$ cat src/rtl/ccu_snoop_responder.sv
// ACE snoop responder: takes one AC snoop, looks up the tag, answers on CR,
// streams the line on CD when data is transferred, then commits the state change.
module ccu_snoop_responder #(
    parameter int unsigned AddrWidth = 64,
    parameter int unsigned DataWidth = 64,
    parameter int unsigned LineBytes = 64
) (
    input  logic                 clk_i,
    input  logic                 rst_i,
    input  logic                 ac_valid_i,
    output logic                 ac_ready_o,
    input  logic [AddrWidth-1:0] ac_addr_i,
    input  logic [3:0]           ac_snoop_i,
    input  logic [2:0]           ac_prot_i,
    output logic                 cr_valid_o,
    input  logic                 cr_ready_i,
    output logic [4:0]           cr_resp_o,
    output logic                 cd_valid_o,
    input  logic                 cd_ready_i,
    output logic [DataWidth-1:0] cd_data_o,
    output logic                 cd_last_o,
    output logic                 lkp_valid_o,
    input  logic                 lkp_ready_i,
    output logic [AddrWidth-1:0] lkp_addr_o,
    input  logic                 lkp_rsp_valid_i,
    input  logic                 lkp_hit_i,
    input  logic                 lkp_dirty_i,
    input  logic                 lkp_unique_i,
    input  logic                 rd_valid_i,
    output logic                 rd_ready_o,
    input  logic [DataWidth-1:0] rd_data_i,
    output logic                 upd_valid_o,
    input  logic                 upd_ready_i,
    output logic [AddrWidth-1:0] upd_addr_o,
    output logic                 upd_inval_o,
    output logic                 upd_clean_o,
    output logic                 upd_shared_o
);

    localparam int unsigned DataBeats = (LineBytes * 8) / DataWidth;
    localparam int unsigned BeatW     = (DataBeats > 1) ? $clog2(DataBeats) : 1;
    localparam logic [BeatW-1:0]     LastBeat = BeatW'(DataBeats - 1);
    localparam logic [AddrWidth-1:0] LineMask = ~AddrWidth'(LineBytes - 1);

    localparam logic [3:0] ReadOnce           = 4'd0;
    localparam logic [3:0] ReadShared         = 4'd1;
    localparam logic [3:0] ReadClean          = 4'd2;
    localparam logic [3:0] ReadNotSharedDirty = 4'd3;
    localparam logic [3:0] ReadUnique         = 4'd7;
    localparam logic [3:0] CleanShared        = 4'd8;
    localparam logic [3:0] CleanInvalid       = 4'd9;
    localparam logic [3:0] MakeInvalid        = 4'd13;

    typedef enum logic [2:0] {
        IDLE, LOOKUP, WAIT_TAG, SEND_CR, SEND_CD, UPDATE
    } state_t;

    state_t               state_q, state_d;
    logic [AddrWidth-1:0] addr_q;
    logic [3:0]           snoop_q;
    logic [2:0]           prot_q;
    logic [4:0]           resp_q, resp_d;
    logic                 need_upd_q, need_upd_d;
    logic                 inval_q, inval_d;
    logic                 clean_q, clean_d;
    logic                 shared_q, shared_d;
    logic [BeatW-1:0]     beat_q;
    logic                 cd_hs;
    logic                 unused_prot;

    assign unused_prot = ^prot_q;
    assign cd_hs       = (state_q == SEND_CD) && rd_valid_i && cd_ready_i;

    // Response/update decode; resp = {WasUnique, IsShared, PassDirty, Error, DataTransfer}
    always_comb begin
        resp_d     = '0;
        need_upd_d = 1'b0;
        inval_d    = 1'b0;
        clean_d    = 1'b0;
        shared_d   = 1'b0;
        if (lkp_hit_i) begin
            case (snoop_q)
                ReadOnce: resp_d = {lkp_unique_i, 1'b1, 1'b0, 1'b0, 1'b1};
                ReadShared, ReadNotSharedDirty: begin
                    resp_d     = {lkp_unique_i, 1'b1, lkp_dirty_i, 1'b0, 1'b1};
                    need_upd_d = 1'b1;
                    shared_d   = 1'b1;
                    clean_d    = lkp_dirty_i;
                end
                ReadClean: begin
                    resp_d     = {lkp_unique_i, 1'b1, 1'b0, 1'b0, 1'b1};
                    need_upd_d = 1'b1;
                    shared_d   = 1'b1;
                end
                ReadUnique: begin
                    resp_d     = {lkp_unique_i, 1'b0, lkp_dirty_i, 1'b0, 1'b1};
                    need_upd_d = 1'b1;
                    inval_d    = 1'b1;
                end
                CleanInvalid: begin
                    resp_d     = {lkp_unique_i, 1'b0, lkp_dirty_i, 1'b0, lkp_dirty_i};
                    need_upd_d = 1'b1;
                    inval_d    = 1'b1;
                end
                CleanShared: begin
                    resp_d     = {lkp_unique_i, 1'b1, lkp_dirty_i, 1'b0, lkp_dirty_i};
                    need_upd_d = 1'b1;
                    clean_d    = 1'b1;
                    shared_d   = 1'b1;
                end
                MakeInvalid: begin
                    resp_d     = {lkp_unique_i, 1'b0, 1'b0, 1'b0, 1'b0};
                    need_upd_d = 1'b1;
                    inval_d    = 1'b1;
                end
                default: resp_d = 5'b00010;
            endcase
        end
    end

    always_ff @(posedge clk_i or posedge rst_i) begin
        if (rst_i) begin
            state_q    <= IDLE;
            addr_q     <= '0;
            snoop_q    <= '0;
            prot_q     <= '0;
            resp_q     <= '0;
            need_upd_q <= 1'b0;
            inval_q    <= 1'b0;
            clean_q    <= 1'b0;
            shared_q   <= 1'b0;
            beat_q     <= '0;
        end else begin
            state_q <= state_d;
            if (state_q == IDLE && ac_valid_i) begin
                addr_q  <= ac_addr_i;
                snoop_q <= ac_snoop_i;
                prot_q  <= ac_prot_i;
            end
            if (state_q == WAIT_TAG && lkp_rsp_valid_i) begin
                resp_q     <= resp_d;
                need_upd_q <= need_upd_d;
                inval_q    <= inval_d;
                clean_q    <= clean_d;
                shared_q   <= shared_d;
            end
            if (cd_hs) begin
                beat_q <= (beat_q == LastBeat) ? '0 : beat_q + BeatW'(1);
            end
        end
    end

    // Next state and handshake outputs; CD beats pass straight through from the cache
    always_comb begin
        state_d     = state_q;
        ac_ready_o  = 1'b0;
        lkp_valid_o = 1'b0;
        cr_valid_o  = 1'b0;
        cd_valid_o  = 1'b0;
        cd_last_o   = 1'b0;
        rd_ready_o  = 1'b0;
        upd_valid_o = 1'b0;
        case (state_q)
            IDLE: begin
                ac_ready_o = !rst_i;
                if (ac_valid_i) state_d = LOOKUP;
            end
            LOOKUP: begin
                lkp_valid_o = 1'b1;
                if (lkp_ready_i) state_d = WAIT_TAG;
            end
            WAIT_TAG: begin
                if (lkp_rsp_valid_i) state_d = SEND_CR;
            end
            SEND_CR: begin
                cr_valid_o = 1'b1;
                if (cr_ready_i) begin
                    if (resp_q[0])       state_d = SEND_CD;
                    else if (need_upd_q) state_d = UPDATE;
                    else                 state_d = IDLE;
                end
            end
            SEND_CD: begin
                cd_valid_o = rd_valid_i;
                rd_ready_o = cd_ready_i;
                cd_last_o  = (beat_q == LastBeat);
                if (cd_hs && beat_q == LastBeat) state_d = need_upd_q ? UPDATE : IDLE;
            end
            UPDATE: begin
                upd_valid_o = 1'b1;
                if (upd_ready_i) state_d = IDLE;
            end
            default: state_d = IDLE;
        endcase
    end

    assign cd_data_o    = rd_data_i;
    assign cr_resp_o    = resp_q;
    assign lkp_addr_o   = addr_q & LineMask;
    assign upd_addr_o   = addr_q & LineMask;
    assign upd_inval_o  = inval_q;
    assign upd_clean_o  = clean_q;
    assign upd_shared_o = shared_q;

endmodule

$ cat config.mk
export PLATFORM = ihp-sg13g2
export DESIGN_NAME = ccu_snoop_responder
export DESIGN_NICKNAME = d
export VERILOG_FILES = /design/src/rtl/ccu_snoop_responder.sv
export SDC_FILE = /design/constraint.sdc
export NUM_CORES = 1
export LEC_CHECK = 0
export BUFFER_PORTS_ARGS = -buffer_cell sg13g2_buf_1
export CORE_UTILIZATION = 35
export DETAILED_ROUTE_END_ITERATION = 8
export PLACE_DENSITY = 0.8
export SLEW_MARGIN = 20
export SYNTH_ARGS = -nofsm -noshare
export SYNTH_HDL_FRONTEND = slang
export SYNTH_SLANG_ARGS = --single-unit
$ cat constraint.sdc
create_clock -name clk_i -period 3 [get_ports clk_i]
set_input_delay 0.3 -clock clk_i [delete_from_list [all_inputs] [get_ports clk_i]]
set_output_delay 0.3 -clock clk_i [all_outputs]
set_load 0.02 [all_outputs]
# Word level (Yosys, flattened, before mapping)
# Cells that the tools add are included.
[word_totals] elab_cells=70 inputBits=147 register_bits=83 out_inout_bits=207
[op_classes] add_sub_neg=1 n_mux=27 reduce_logical=14 n_eq_ne=19
[op_table] operator="$pmux 5 s6" count=1
[op_table] operator="$mux 3" count=9
[op_table] operator="$pmux 3 s6" count=1
[op_table] operator="$mux 1" count=14
[op_table] operator="$eq 4x4->1 const B" count=3
[op_table] operator="$ne 2x2->1 const B" count=5
[op_table] operator="$eq 3x3->1 const B" count=3
[op_table] operator="$eq 4x2->1 const B" count=2
[op_table] operator="$reduce_or 7->1" count=1
[op_table] operator="$eq 3x2->1 const B" count=2
[op_table] operator="$reduce_and 6->1" count=1
[op_table] operator="$logic_and 1x1->1" count=5
[op_table] operator="$mux 5" count=1
[op_table] operator="$eq 4x1->1 const B" count=1
[op_table] operator="$eq 4x3->1 const B" count=1
[op_table] operator="$logic_not 4->1" count=1
[op_table] operator="$reduce_or 2->1" count=2
[op_table] operator="$reduce_or 4->1" count=1
[op_table] operator="$add 3x1->3 const B" count=1
[op_table] operator="$eq 3x1->1 const B" count=1
[op_table] operator="$logic_not 3->1" count=1
[op_table] operator="$reduce_or 3->1" count=1
[op_table] operator="$ne 2x1->1 const B" count=1
[op_table] operator="$pmux 1 s2" count=1
[op_table] operator="$logic_not 1->1" count=1

# Longest topological paths before layout
# Gate-level depths: netlist (run 1).
[logic_depth] word_depth=6 depth_mapped=7 mapped_depth_nobuf=5

# Worst setup path after synthesis (run 1)
# OpenSTA, ideal clock, no wires.
[synth_path] kind="reg2reg" start="register state_q[0]" end="register state_q[2]" stages_incl_launch_ff=7 synth_period_minus_slack_ps=932 slack_ps=2068 arrival_time_ps=794 path_buffers=1 required_ps=2862 setup_ps=138 cell_sequence="dfrbpq_1 -> buf_16 -> nand3b_1 -> o21ai_1 -> a221oi_1 -> or2_1 -> a221oi_1"
[synth_via] elab_chain_len=6 word_cells_on_any_way=17 cone_classes="11 x eq/ne; 1 x mux; 5 x reduce/logical"
[synth_lines] element="from (decl)" line="58" source="state_t state_q, state_d;"
[synth_lines] element="from (signal assigned)" line="134" source="state_q <= state_d;"
[synth_lines] element="$eq 3x3->1" line="72, 163"
[synth_lines] element="$logic_and 1x1->1 (2 in series)" line="72" source="assign cd_hs = (state_q == SEND_CD) && rd_valid_i && cd_ready_i;"
[synth_lines] element="$logic_and 1x1->1" line="187" source="if (cd_hs && beat_q == LastBeat) state_d = need_upd_q ? UPDATE : IDLE;"
[synth_lines] element="$ne 2x1->1 (no line)"
[synth_lines] element="$reduce_and 6->1 (no line)"
# Parallel ways exist; a longest one is shown, timed or not.
# A chain may end at the register's enable or synchronous reset.

# Worst setup path in the final report (run 1)
[layout_path] start="register state_q[2]" end="register addr_q[22]"
[layout_via] elab_chain_len=2
[layout_lines] element="$logic_not 3->1" line="135" source="if (state_q == IDLE && ac_valid_i) begin"
[layout_lines] element="$logic_and 1x1->1" line="135"
[layout_lines] element="to (signal assigned)" line="136" source="addr_q <= ac_addr_i;"
[layout_lines] element="to (decl)" line="59" source="logic [AddrWidth-1:0] addr_q;"
# Every way passes these cells.

==> results of run 1 <==
layout by cell type (no fill, tap or decap), drive strengths merged, types with 4 or more instances in the layout:
cell    instances
tielo          12
nand3           5
inv            11
nand2           9
nor2            8
mux2           65
nor4            4
nor3            5
dfrbpq         77
and2            4
a22oi           4
buf           249
a21o            5
o21ai          13
kinds of logic (layout without fill, tap and decap cells):
| kind of cell | count (synthesis) | after routing | share of synthesized area |
|---|---|---|---|
| AO/OA/AOI/OAI | 27 | 27 | 0.0402 |
| XOR/XNOR | 3 | 3 | 0.00622 |
| buffers and inverters | 156 | 260 | 0.182 |
| flip-flops | 77 | 77 | 0.539 |
| multiplexers | 65 | 65 | 0.169 |
| other | 1 | 12 | 0.00104 |
| AND/OR/NAND/NOR | 48 | 48 | 0.0630 |
layer usage:
layer   global-route usage  wire [µm]  part of all wire  up-vias
Metal5                   0          0                 0        -
Metal4             0.00407        397             0.026        0
Metal3               0.102       6840              0.45       81
Metal2               0.158       8020              0.53     1304
Metal1                   -          -                 -     1405
critical path: stages, from the launching register on:
cell and delay (ps):
sg13g2_dfrbpq_1 240, sg13g2_nor2_2 90, sg13g2_nand3b_1 330, sg13g2_buf_1 270, sg13g2_buf_1 230, sg13g2_mux2_1 180
cell type report:
cell class | instances | area (µm²) | area share
Clock inverter | 3 | 16.3 | 0.00197
Tie cell | 12 | 87.1 | 0.0105
Clock buffer | 17 | 749 | 0.0903
Multi-Input combinational cell | 143 | 1950 | 0.234
Sequential cell | 77 | 3770 | 0.455
Timing Repair Buffer | 232 | 1680 | 0.203
Inverter | 8 | 43.5 | 0.00525
registers in the layout, summed over array words and instances (netlist names):
register and cells:
upd_shared_o 1, snoop_q 4, beat_q 3, upd_inval_o 1
upd_clean_o 1, addr_q 58, need_upd_q 1, state_q 3
cr_resp_o 5
power by group through the flow:
stage / Sequential [W] / Combinational [W] / Clock [W]
finish: 0.00232 / 0.00166 / 0.00113
global placement: 0.00231 / 0.00165 / 0
floorplan: 0.00252 / 0.00111 / 0
global route: 0.00238 / 0.00177 / 0.00118
CTS: 0.00233 / 0.00168 / 0.00115
detailed placement: 0.00233 / 0.00168 / 0
stage by stage:
| stage | total power, W | worst slack, ps |
|---|---|---|
| floorplan | 0.00362 | 1150 |
| global placement | 0.00396 | 1480 |
| detailed placement | 0.00401 | 1440 |
| CTS | 0.00516 | 1460 |
| global route | 0.00534 | 1350 |
| finish | 0.00511 | 1530 |
how the worst min path moves through the flow:
stage	from	endpoint	slack (ps)	depth (start not counted)
after floorplan	beat_q[1]	beat_q[1]	260	1
after global placement	cr_resp_o[4]	cr_resp_o[4]	270	2
after detailed placement	cr_resp_o[1]	cr_resp_o[1]	280	2
after CTS	ac_addr_i[40]	addr_q[40]	180	2
after global routing	ac_addr_i[40]	addr_q[40]	180	2
final	lkp_unique_i	cr_resp_o[4]	190	3
==> impl_summary.txt, run 1 <==
----------------------------------------------------
[Layout]
  Net count, final ... ~640
  Synthesis-to-layout area growth ... 18.6%
  Number of fill cells ... between 1000 and 1500
  Final cell count without fillers ... roughly 490
  Post-route cell area ... approximately 0.0083 mm²
  N_diodes ... 0
  Core Util, Final ... 0.420
  Layout cell share with drive strength beyond 1 ... 0.0407

[Logic synthesis]
  Synth unique cells ... 30
  Commonest register cell after synthesis ... sg13g2_dfrbpq_1
  Leading cell types by total area after synthesis ... sg13g2_dfrbpq_1, sg13g2_mux2_1, sg13g2_buf_1
  Cell area after synthesis ... about 0.007 mm²
  Portion of synthesized cell area occupied by the leading cell type ... 0.539
  Ys Warns ... 1
  Most common library cells after synthesis ... sg13g2_buf_1, sg13g2_dfrbpq_1, sg13g2_mux2_1, sg13g2_o21ai_1, sg13g2_nand2_1
  Sequential-to-total area share from yosys stat ... 0.539
  Post-synthesis cell type with the largest combined area ... sg13g2_dfrbpq_1
  Leading cell type by number of instances after synthesis ... sg13g2_buf_1
  Synthesized area divided by synthesized cell count ... ~19 µm²
  Gate Count Post-Synth ... 377
  Synth Register Bits ... between 70 and 80

[Run]
  Maximum capacitance violations ... 0

[Outcome]
  Violated checks ... fanout limit
  Outcome ... finished, violations left

[Clocking]
  Clock tree from TritonCTS ... built
  Post-CTS clock slew at the launch and capture registers of the worst setup and hold paths ... approximately 30 ps
  Number of CTS-inserted buffers ... 17
  Max H-tree Level ... 4
  Post_cts resized ... 0
  Clock Path Buffers ... 2
  Sink Count ... between 70 and 80
  Later-pin clock latency in the skew report ... between 200 and 300 ps
  CTS Hold Bufs ... 0
  Clk Tree Root Cell ... sg13g2_buf_8
  Number of buffers inserted to repair setup after CTS ... 0

[Routing]
  First-pass detailed-route iteration total ... 4
  Number of DRC violations after detailed routing ... 0
  Vias ... ~2800
  Number of DRC violations after detailed-routing iteration 0 ... approximately 150
  Total wire length ... ~15000 µm
  Post-detailed-route wirelength per cell ... between 30 and 40 µm
  Antenna viol nets, final ... 0
  Via/cell ratio ... approximately 5.7

[Floorplanning]
  Effective utilization at floorplan ... 0.355
  Height of the die ... 176 µm
  Core box area ... 0.0197 mm²
  Tapcell count ... 0
  Overall die area ... approximately 0.031 mm²
  Width of the die ... approximately 180 µm
  Cell Rows ... 37
  I/O pin total ... roughly 350

[Timing]
  Max-fanout violation count ... 1
  Final Setup Violations ... 0
  Slew of the pin with the lowest slew margin ... 365 ps
  Max-slew headroom ... 0.854
  Portion of the clock cycle consumed by the worst path in the final layout ... 0.490
  Achievable clock frequency ... about 0.7 GHz
  Worst hold slack ... 193 ps
  Hold Violations, Final ... 0
  Final Slew Violations ... 0
  Fin crit period ... 1470 ps
  Unrepaired setup endpoints after global routing ... no
  Summed negative setup slack over all endpoints ... 0 ps
  Post-Route Skew ... between 2 and 2.5 ps

[Worst setup path]
  R2R Path End ... addr_q[22]
  WS Path Type ... reg2reg
  Launch point of the critical path ... state_q[2]
  Required time at the endpoint of the critical path ... 3170 ps
  Type of element launching the critical path ... flop
  Length in cells of the worst reg-to-reg path ... 5
  CP arrival ... 1630 ps
  Termination of the worst setup path ... addr_q[22]
  Critical path capture point type ... flop
  CP max FO ... 8
  Setup slack of the most critical reg-to-reg path ... ~1500 ps
  FF-to-FF Start ... state_q[2]

[Power and ir drop]
  Cell-internal power ... 0.00355 W
  Fraction of power spent switching nets ... 0.306
  Switching power total ... about 0.0016 W
  Leak pwr ... between 700 and 800 nW
  Reg power frac ... 0.454
  Share of total power in combinational logic ... 0.325
  Part of the total power dissipated in the clock network ... 0.221
  Worst supply voltage drop on vdd ... ~8.1 mV
  Pwr/cell area ... 616 mW/mm²

[Global routing]
  All-layer global routing usage ... 0.0646
  Antenna violations before repair ... 0
  Via count of the first global-routing pass ... 2965
  Maximum number of pins on one net before global-route repair ... 17
  Wire length of the first global-routing pass ... ~22000 µm
  Total grt overflow ... 0

[Min path]
  Worst hold-check path type ... in2reg

[Placed design]
  Global placer's final weighted congestion ... 0.615
  Final HPWL DP ... 12800 µm
  Placed cell count ... 472
  Area after detailed placement ... around 0.0075 mm²
  Number of port buffers ... slightly above 200

----------------------------------------------------
(Power assumes the default switching activity.)
==> run 2: changes to the inputs <==
- PLACE_DENSITY: 0.8 -> 0.83
- clock period: 3 -> 1.35 ns (I/O delays scaled with it)
==> impl_summary.txt, run 2 (same netlist as run 1, synthesis figures left out) <==
----------------------------------------------------
[Worst setup path]
  Launch point of the critical path ... state_q[1]
  WS Path Type ... reg2out
  CP Buf/Inv Count ... 1
  Type of element launching the critical path ... flop
  Setup slack of the most critical reg-to-reg path ... roughly 230 ps
  Required time at the endpoint of the critical path ... roughly 1200 ps
  Length in cells of the worst reg-to-reg path ... 5
  CP arrival ... approximately 1100 ps
  R2R Path End ... addr_q[17]
  Crit path depth ... 4
  FF-to-FF Start ... state_q[2]
  CP max FO ... 7
  Termination of the worst setup path ... cd_last_o
  Critical path capture point type ... primary output
  Critical path cell sequence ... nand2b_2 -> nor2_2 -> and3_1 -> buf_1
  Delay of the slowest cell on the worst path ... 230 ps
  Cell with the largest stage delay on the worst path ... sg13g2_dfrbpq_1
  Category of cells accounting for the largest share of critical-path delay ... simple AND/OR/NAND/NOR gates

[Floorplanning]
  Overall die area ... 0.0311 mm²
  Tapcell count ... 0
  I/O pin total ... between 300 and 400
  Height of the die ... 176 µm
  Effective utilization at floorplan ... 0.355
  Cell Rows ... 37
  Core box area ... roughly 0.02 mm²
  Width of the die ... ~180 µm

[Power and ir drop]
  Fraction of power spent switching nets ... 0.303
  Pwr/cell area ... about 1400 mW/mm²
  Worst supply voltage drop on vdd ... 11.4 mV
  Leak pwr ... between 700 and 800 nW
  Share of total power in combinational logic ... 0.326
  Reg power frac ... 0.453
  Part of the total power dissipated in the clock network ... 0.221
  Switching power total ... about 0.0034 W
  Cell-internal power ... 0.00790 W

[Routing]
  Via/cell ratio ... ~5.5
  Post-detailed-route wirelength per cell ... between 30 and 40 µm
  Vias ... around 2700
  Antenna viol nets, final ... 0
  Number of DRC violations after detailed-routing iteration 0 ... between 100 and 150
  First-pass detailed-route iteration total ... 4
  Number of DRC violations after detailed routing ... 0
  Total wire length ... 15100 µm

[Layout]
  Synthesis-to-layout area growth ... 19.6%
  Number of fill cells ... ~1200
  Layout cell share with drive strength beyond 1 ... 0.0563
  N_diodes ... 0
  Footprint of the flip-flops and latches ... between 0.003 and 0.004 mm²
  Multi-input combinational cell area ... 0.00195 mm²
  Most used cells in the layout excluding fill and tap cells ... sg13g2_buf_1, sg13g2_dfrbpq_1, sg13g2_mux2_1
  Net count, final ... about 640
  Final cell count without fillers ... a little under 500
  Core Util, Final ... 0.424
  Flip-flop count of the largest register after layout ... between 50 and 60
  Leading cell type in the layout, fill and taps excluded ... sg13g2_buf_1
  Biggest register ... addr_q

[Global routing]
  Metal3 layer usage reported by global route ... 0.106
  Most Used Layer, Global Route ... Metal2
  Maximum number of pins on one net before global-route repair ... 17
  Global-route track usage on Metal4 ... 0.00436
  Total grt overflow ... 0
  Antenna violations before repair ... 0
  Wire length of the first global-routing pass ... roughly 22000 µm
  Global routing usage on Metal2 ... 0.154
  Via count of the first global-routing pass ... slightly above 3000
  All-layer global routing usage ... 0.0648

[Timing]
  Final Slew Violations ... 0
  Summed negative setup slack over all endpoints ... 0 ps
  Slew of the pin with the lowest slew margin ... roughly 270 ps
  Max-fanout violation count ... 1
  Unrepaired setup endpoints after global routing ... no
  Final Setup Violations ... 0
  Max-slew headroom ... 0.892
  Hold Violations, Final ... 0
  Portion of the clock cycle consumed by the worst path in the final layout ... 0.890
  Achievable clock frequency ... ~0.83 GHz
  Fin crit period ... 1200 ps
  Post-Route Skew ... 2.47 ps

[Min path]
  Worst hold-check path type ... in2reg

[Clocking]
  Post_cts resized ... 0
  Later-pin clock latency in the skew report ... between 200 and 300 ps
  Number of CTS-inserted buffers ... 17
  Clock Path Buffers ... 2
  Sink Count ... a little under 80
  CTS Hold Bufs ... 0
  Clk Tree Root Cell ... sg13g2_buf_8
  Number of buffers inserted to repair setup after CTS ... 0
  Clock tree from TritonCTS ... built
  Post-CTS clock slew at the launch and capture registers of the worst setup and hold paths ... ~30 ps
  Max H-tree Level ... 4

[Placed design]
  Final HPWL DP ... ~13000 µm
  Placed cell count ... ~480
  Number of port buffers ... ~200
  Global placer's final weighted congestion ... between 0.6 and 0.7

[Outcome]
  Outcome ... finished, violations left
  Violated checks ... fanout limit

[Run]
  Maximum capacitance violations ... 0

----------------------------------------------------
==> run 2: cell types whose count changed in the layout (fill, tap and decap cells not counted) <==
| cell | previous run | this run |
|---|---|---|
| sg13g2_buf_1 | 232 | 230 |
| sg13g2_buf_2 | 0 | 5 |
| sg13g2_buf_4 | 0 | 1 |
| sg13g2_buf_8 | 1 | 2 |
| sg13g2_inv_1 | 11 | 10 |
| sg13g2_inv_2 | 0 | 1 |
==> run 2: how the worst min path moves through the flow <==
| stage | from | endpoint | slack, ps | depth (start not counted) |
|---|---|---|---|---|
| CTS | ac_addr_i[49] | addr_q[49] | 8 | 2 |
| finish | lkp_unique_i | cr_resp_o[4] | 30 | 3 |
| detailed placement | rd_data_i[12] | cd_data_o[12] | 270 | 0 |
| global route | ac_addr_i[40] | addr_q[40] | 8 | 2 |
| global placement | cr_resp_o[4] | cr_resp_o[4] | 270 | 2 |
| floorplan | lkp_hit_i | cr_resp_o[4] | 240 | 2 |
==> run 2: area by class of cell <==
class / count / area share
clock inverter: 3 / 0.00195
timing repair buffer: 237 / 0.209
sequential: 77 / 0.451
clock buffer: 17 / 0.0895
tie: 12 / 0.0104
inverter: 8 / 0.00542
multi-input combinational: 143 / 0.232
==> run 2: stage by stage <==
| stage | hold WS [ps] | setup slack, ps | total power (W) | instance area, µm² |
|---|---|---|---|---|
| 6_report | 27.6 | 148 | 0.0113 | 8370 |
| 5_1_grt | 7.77 | 35.8 | 0.0119 | 8370 |
| 4_1_cts | 7.68 | 84.3 | 0.0115 | 8370 |
| 3_5_place_dp | 270 | 221 | 0.00891 | 7600 |
| 3_3_place_gp | 270 | 261 | 0.00882 | 7590 |
| 2_1_floorplan | 243 | 338 | 0.00804 | 7080 |
==> run 2: worst register-to-register path, stage by stage, from the launching register on <==
cell and delay (ps):
sg13g2_dfrbpq_1 230, sg13g2_nor2_2 80, sg13g2_nand3b_1 150, sg13g2_buf_2 170, sg13g2_buf_1 190, sg13g2_mux2_1 170
==> run 2: power groups by stage <==
stage	Sequential, W	Clock [W]	Combinational [W]
4_1_cts	0.00516	0.00256	0.00376
3_5_place_dp	0.00518	0	0.00374
2_1_floorplan	0.00558	0	0.00246
6_report	0.00514	0.00251	0.00370
3_3_place_gp	0.00513	0	0.00369
5_1_grt	0.00527	0.00264	0.00396
==> run 2: layer usage <==
metal	routed length, µm	share of wire
Metal2	8030	0.53
Metal3	6880	0.45
Metal4	234	0.015
Metal5	0	0
==> run 3: changes to the inputs <==
- PLACE_DENSITY: 0.83 -> 0.8
- clock period: 1.35 -> 1.4 ns (I/O delays scaled with it)
==> impl_summary.txt, run 3 (same netlist as run 1, synthesis figures left out) <==
----------------------------------------------------
[Timing]
  Hold Violations, Final ... 0
  Max-fanout violation count ... 1
  Summed negative setup slack over all endpoints ... 0 ps
  Max-slew headroom ... 0.910
  Worst hold slack ... 31.8 ps
  Final Setup Violations ... 0
  Final Slew Violations ... 0
  Achievable clock frequency ... approximately 0.81 GHz
  Slew of the pin with the lowest slew margin ... around 230 ps
  Unrepaired setup endpoints after global routing ... no
  Post-Route Skew ... approximately 8.7 ps
  Fin crit period ... 1230 ps
  Portion of the clock cycle consumed by the worst path in the final layout ... 0.878

[Clocking]
  Later-pin clock latency in the skew report ... ~290 ps
  Clk Tree Root Cell ... sg13g2_buf_8
  Post-CTS clock slew at the launch and capture registers of the worst setup and hold paths ... about 30 ps
  CTS Hold Bufs ... 0
  Number of buffers inserted to repair setup after CTS ... 0
  Post_cts resized ... 0
  Max H-tree Level ... 4
  Number of CTS-inserted buffers ... 17
  Sink Count ... 77
  Clock tree from TritonCTS ... built
  Clock Path Buffers ... 2

[Floorplanning]
  Tapcell count ... 0
  Overall die area ... ~0.031 mm²
  Core box area ... 0.0197 mm²
  Height of the die ... 176 µm
  Cell Rows ... 37
  Effective utilization at floorplan ... 0.355
  Width of the die ... 176 µm
  I/O pin total ... 354

[Power and ir drop]
  Worst supply voltage drop on vdd ... ~14 mV
  Power consumption ... approximately 0.011 W
  Switching power total ... between 0.003 and 0.004 W
  Pwr/cell area ... 1310 mW/mm²
  Leak pwr ... roughly 770 nW
  Part of the total power dissipated in the clock network ... 0.219
  Reg power frac ... 0.454
  Share of total power in combinational logic ... 0.327
  Cell-internal power ... approximately 0.0076 W
  Fraction of power spent switching nets ... 0.304

[Layout]
  Final cell count without fillers ... between 400 and 500
  Net count, final ... 643
  Biggest register ... addr_q
  N_diodes ... 0
  Flip-flop count of the largest register after layout ... 58
  Leading cell type in the layout, fill and taps excluded ... sg13g2_buf_1
  Synthesis-to-layout area growth ... 19.6%
  Layout cell share with drive strength beyond 1 ... 0.0503
  Post-route cell area ... 0.00837 mm²
  Most used cells in the layout excluding fill and tap cells ... sg13g2_buf_1, sg13g2_dfrbpq_1, sg13g2_mux2_1

[Min path]
  Worst min-delay path startpoint ... lkp_unique_i
  Worst Hold Endpoint ... cr_resp_o[4]
  Number of cells traversed by the worst hold path ... 3
  Worst hold-check path type ... in2reg

[Global routing]
  Maximum number of pins on one net before global-route repair ... 17
  Wire length of the first global-routing pass ... ~22000 µm
  Via count of the first global-routing pass ... just under 3000
  All-layer global routing usage ... 0.0646
  Antenna violations before repair ... 0
  Total grt overflow ... 0

[Worst setup path]
  WS Path Type ... reg2out
  FF-to-FF Start ... state_q[2]
  CP max FO ... 5
  Type of element launching the critical path ... flop
  Setup slack of the most critical reg-to-reg path ... 290 ps
  Length in cells of the worst reg-to-reg path ... 5
  CP arrival ... 1090 ps
  Required time at the endpoint of the critical path ... between 1000 and 1500 ps
  Critical path capture point type ... primary output
  R2R Path End ... addr_q[13]

[Routing]
  Post-detailed-route wirelength per cell ... around 31 µm
  First-pass detailed-route iteration total ... 4
  Number of DRC violations after detailed routing ... 0
  Antenna viol nets, final ... 0
  Vias ... 2703
  Number of DRC violations after detailed-routing iteration 0 ... about 120
  Total wire length ... 15300 µm
  Via/cell ratio ... 5.44

[Outcome]
  Violated checks ... fanout limit
  Outcome ... finished, violations left

[Placed design]
  Global placer's final weighted congestion ... 0.601
  Number of port buffers ... 204
  Area after detailed placement ... 0.00759 mm²
  Final HPWL DP ... approximately 13000 µm
  Placed cell count ... 476

[Run]
  Maximum capacitance violations ... 0

----------------------------------------------------
run 3: how the worst max path moves through the flow:
| stage | start | endpoint | slack (ps) | depth (start not counted) |
|---|---|---|---|---|
| after floorplan | rst_i | addr_q[10] | 380 | 1 |
| after global placement | state_q[0] | addr_q[40] | 290 | 5 |
| after detailed placement | state_q[2] | addr_q[59] | 280 | 5 |
| after CTS | state_q[0] | upd_valid_o | 170 | 5 |
| after global routing | state_q[0] | upd_valid_o | 80 | 5 |
| final | state_q[0] | upd_valid_o | 170 | 5 |
run 3: metal layers:
| layer | global-route usage | routed length [µm] |
|---|---|---|
| Metal5 | 0 | 0 |
| Metal4 | 0.00218 | 287 |
| Metal3 | 0.104 | 6920 |
| Metal2 | 0.158 | 8140 |
run 3: stage by stage:
step | util | worst slack (ps)
after floorplan | - | 383
after global routing | 0.424 | 82.5
after detailed placement | 0.384 | 278
after global placement | 0.384 | 294
after CTS | 0.423 | 166
final | 0.424 | 171
run 3: layout make-up:
cell class	instances	area (µm²)
fill	1178	11400
clock buffer	17	749
sequential	77	3770
timing repair buffer	237	1750
inverter	8	45.4
clock inverter	3	16.3
tie	12	87.1
multi-input combinational	143	1950
run 3: critical path, stage by stage (launching register included):
cell,delay (ps)
sg13g2_dfrbpq_1,230
sg13g2_buf_1,150
sg13g2_inv_1,90
sg13g2_nor2_1,100
sg13g2_and2_1,110
sg13g2_buf_1,120
run 3: power by group through the flow:
stage | clock, W | sequential [W] | combinational, W
floorplan | 0 | 0.00538 | 0.00238
global placement | 0 | 0.00495 | 0.00356
detailed placement | 0 | 0.00501 | 0.00362
CTS | 0.00245 | 0.00499 | 0.00363
global route | 0.00253 | 0.00509 | 0.00384
finish | 0.00240 | 0.00497 | 0.00358
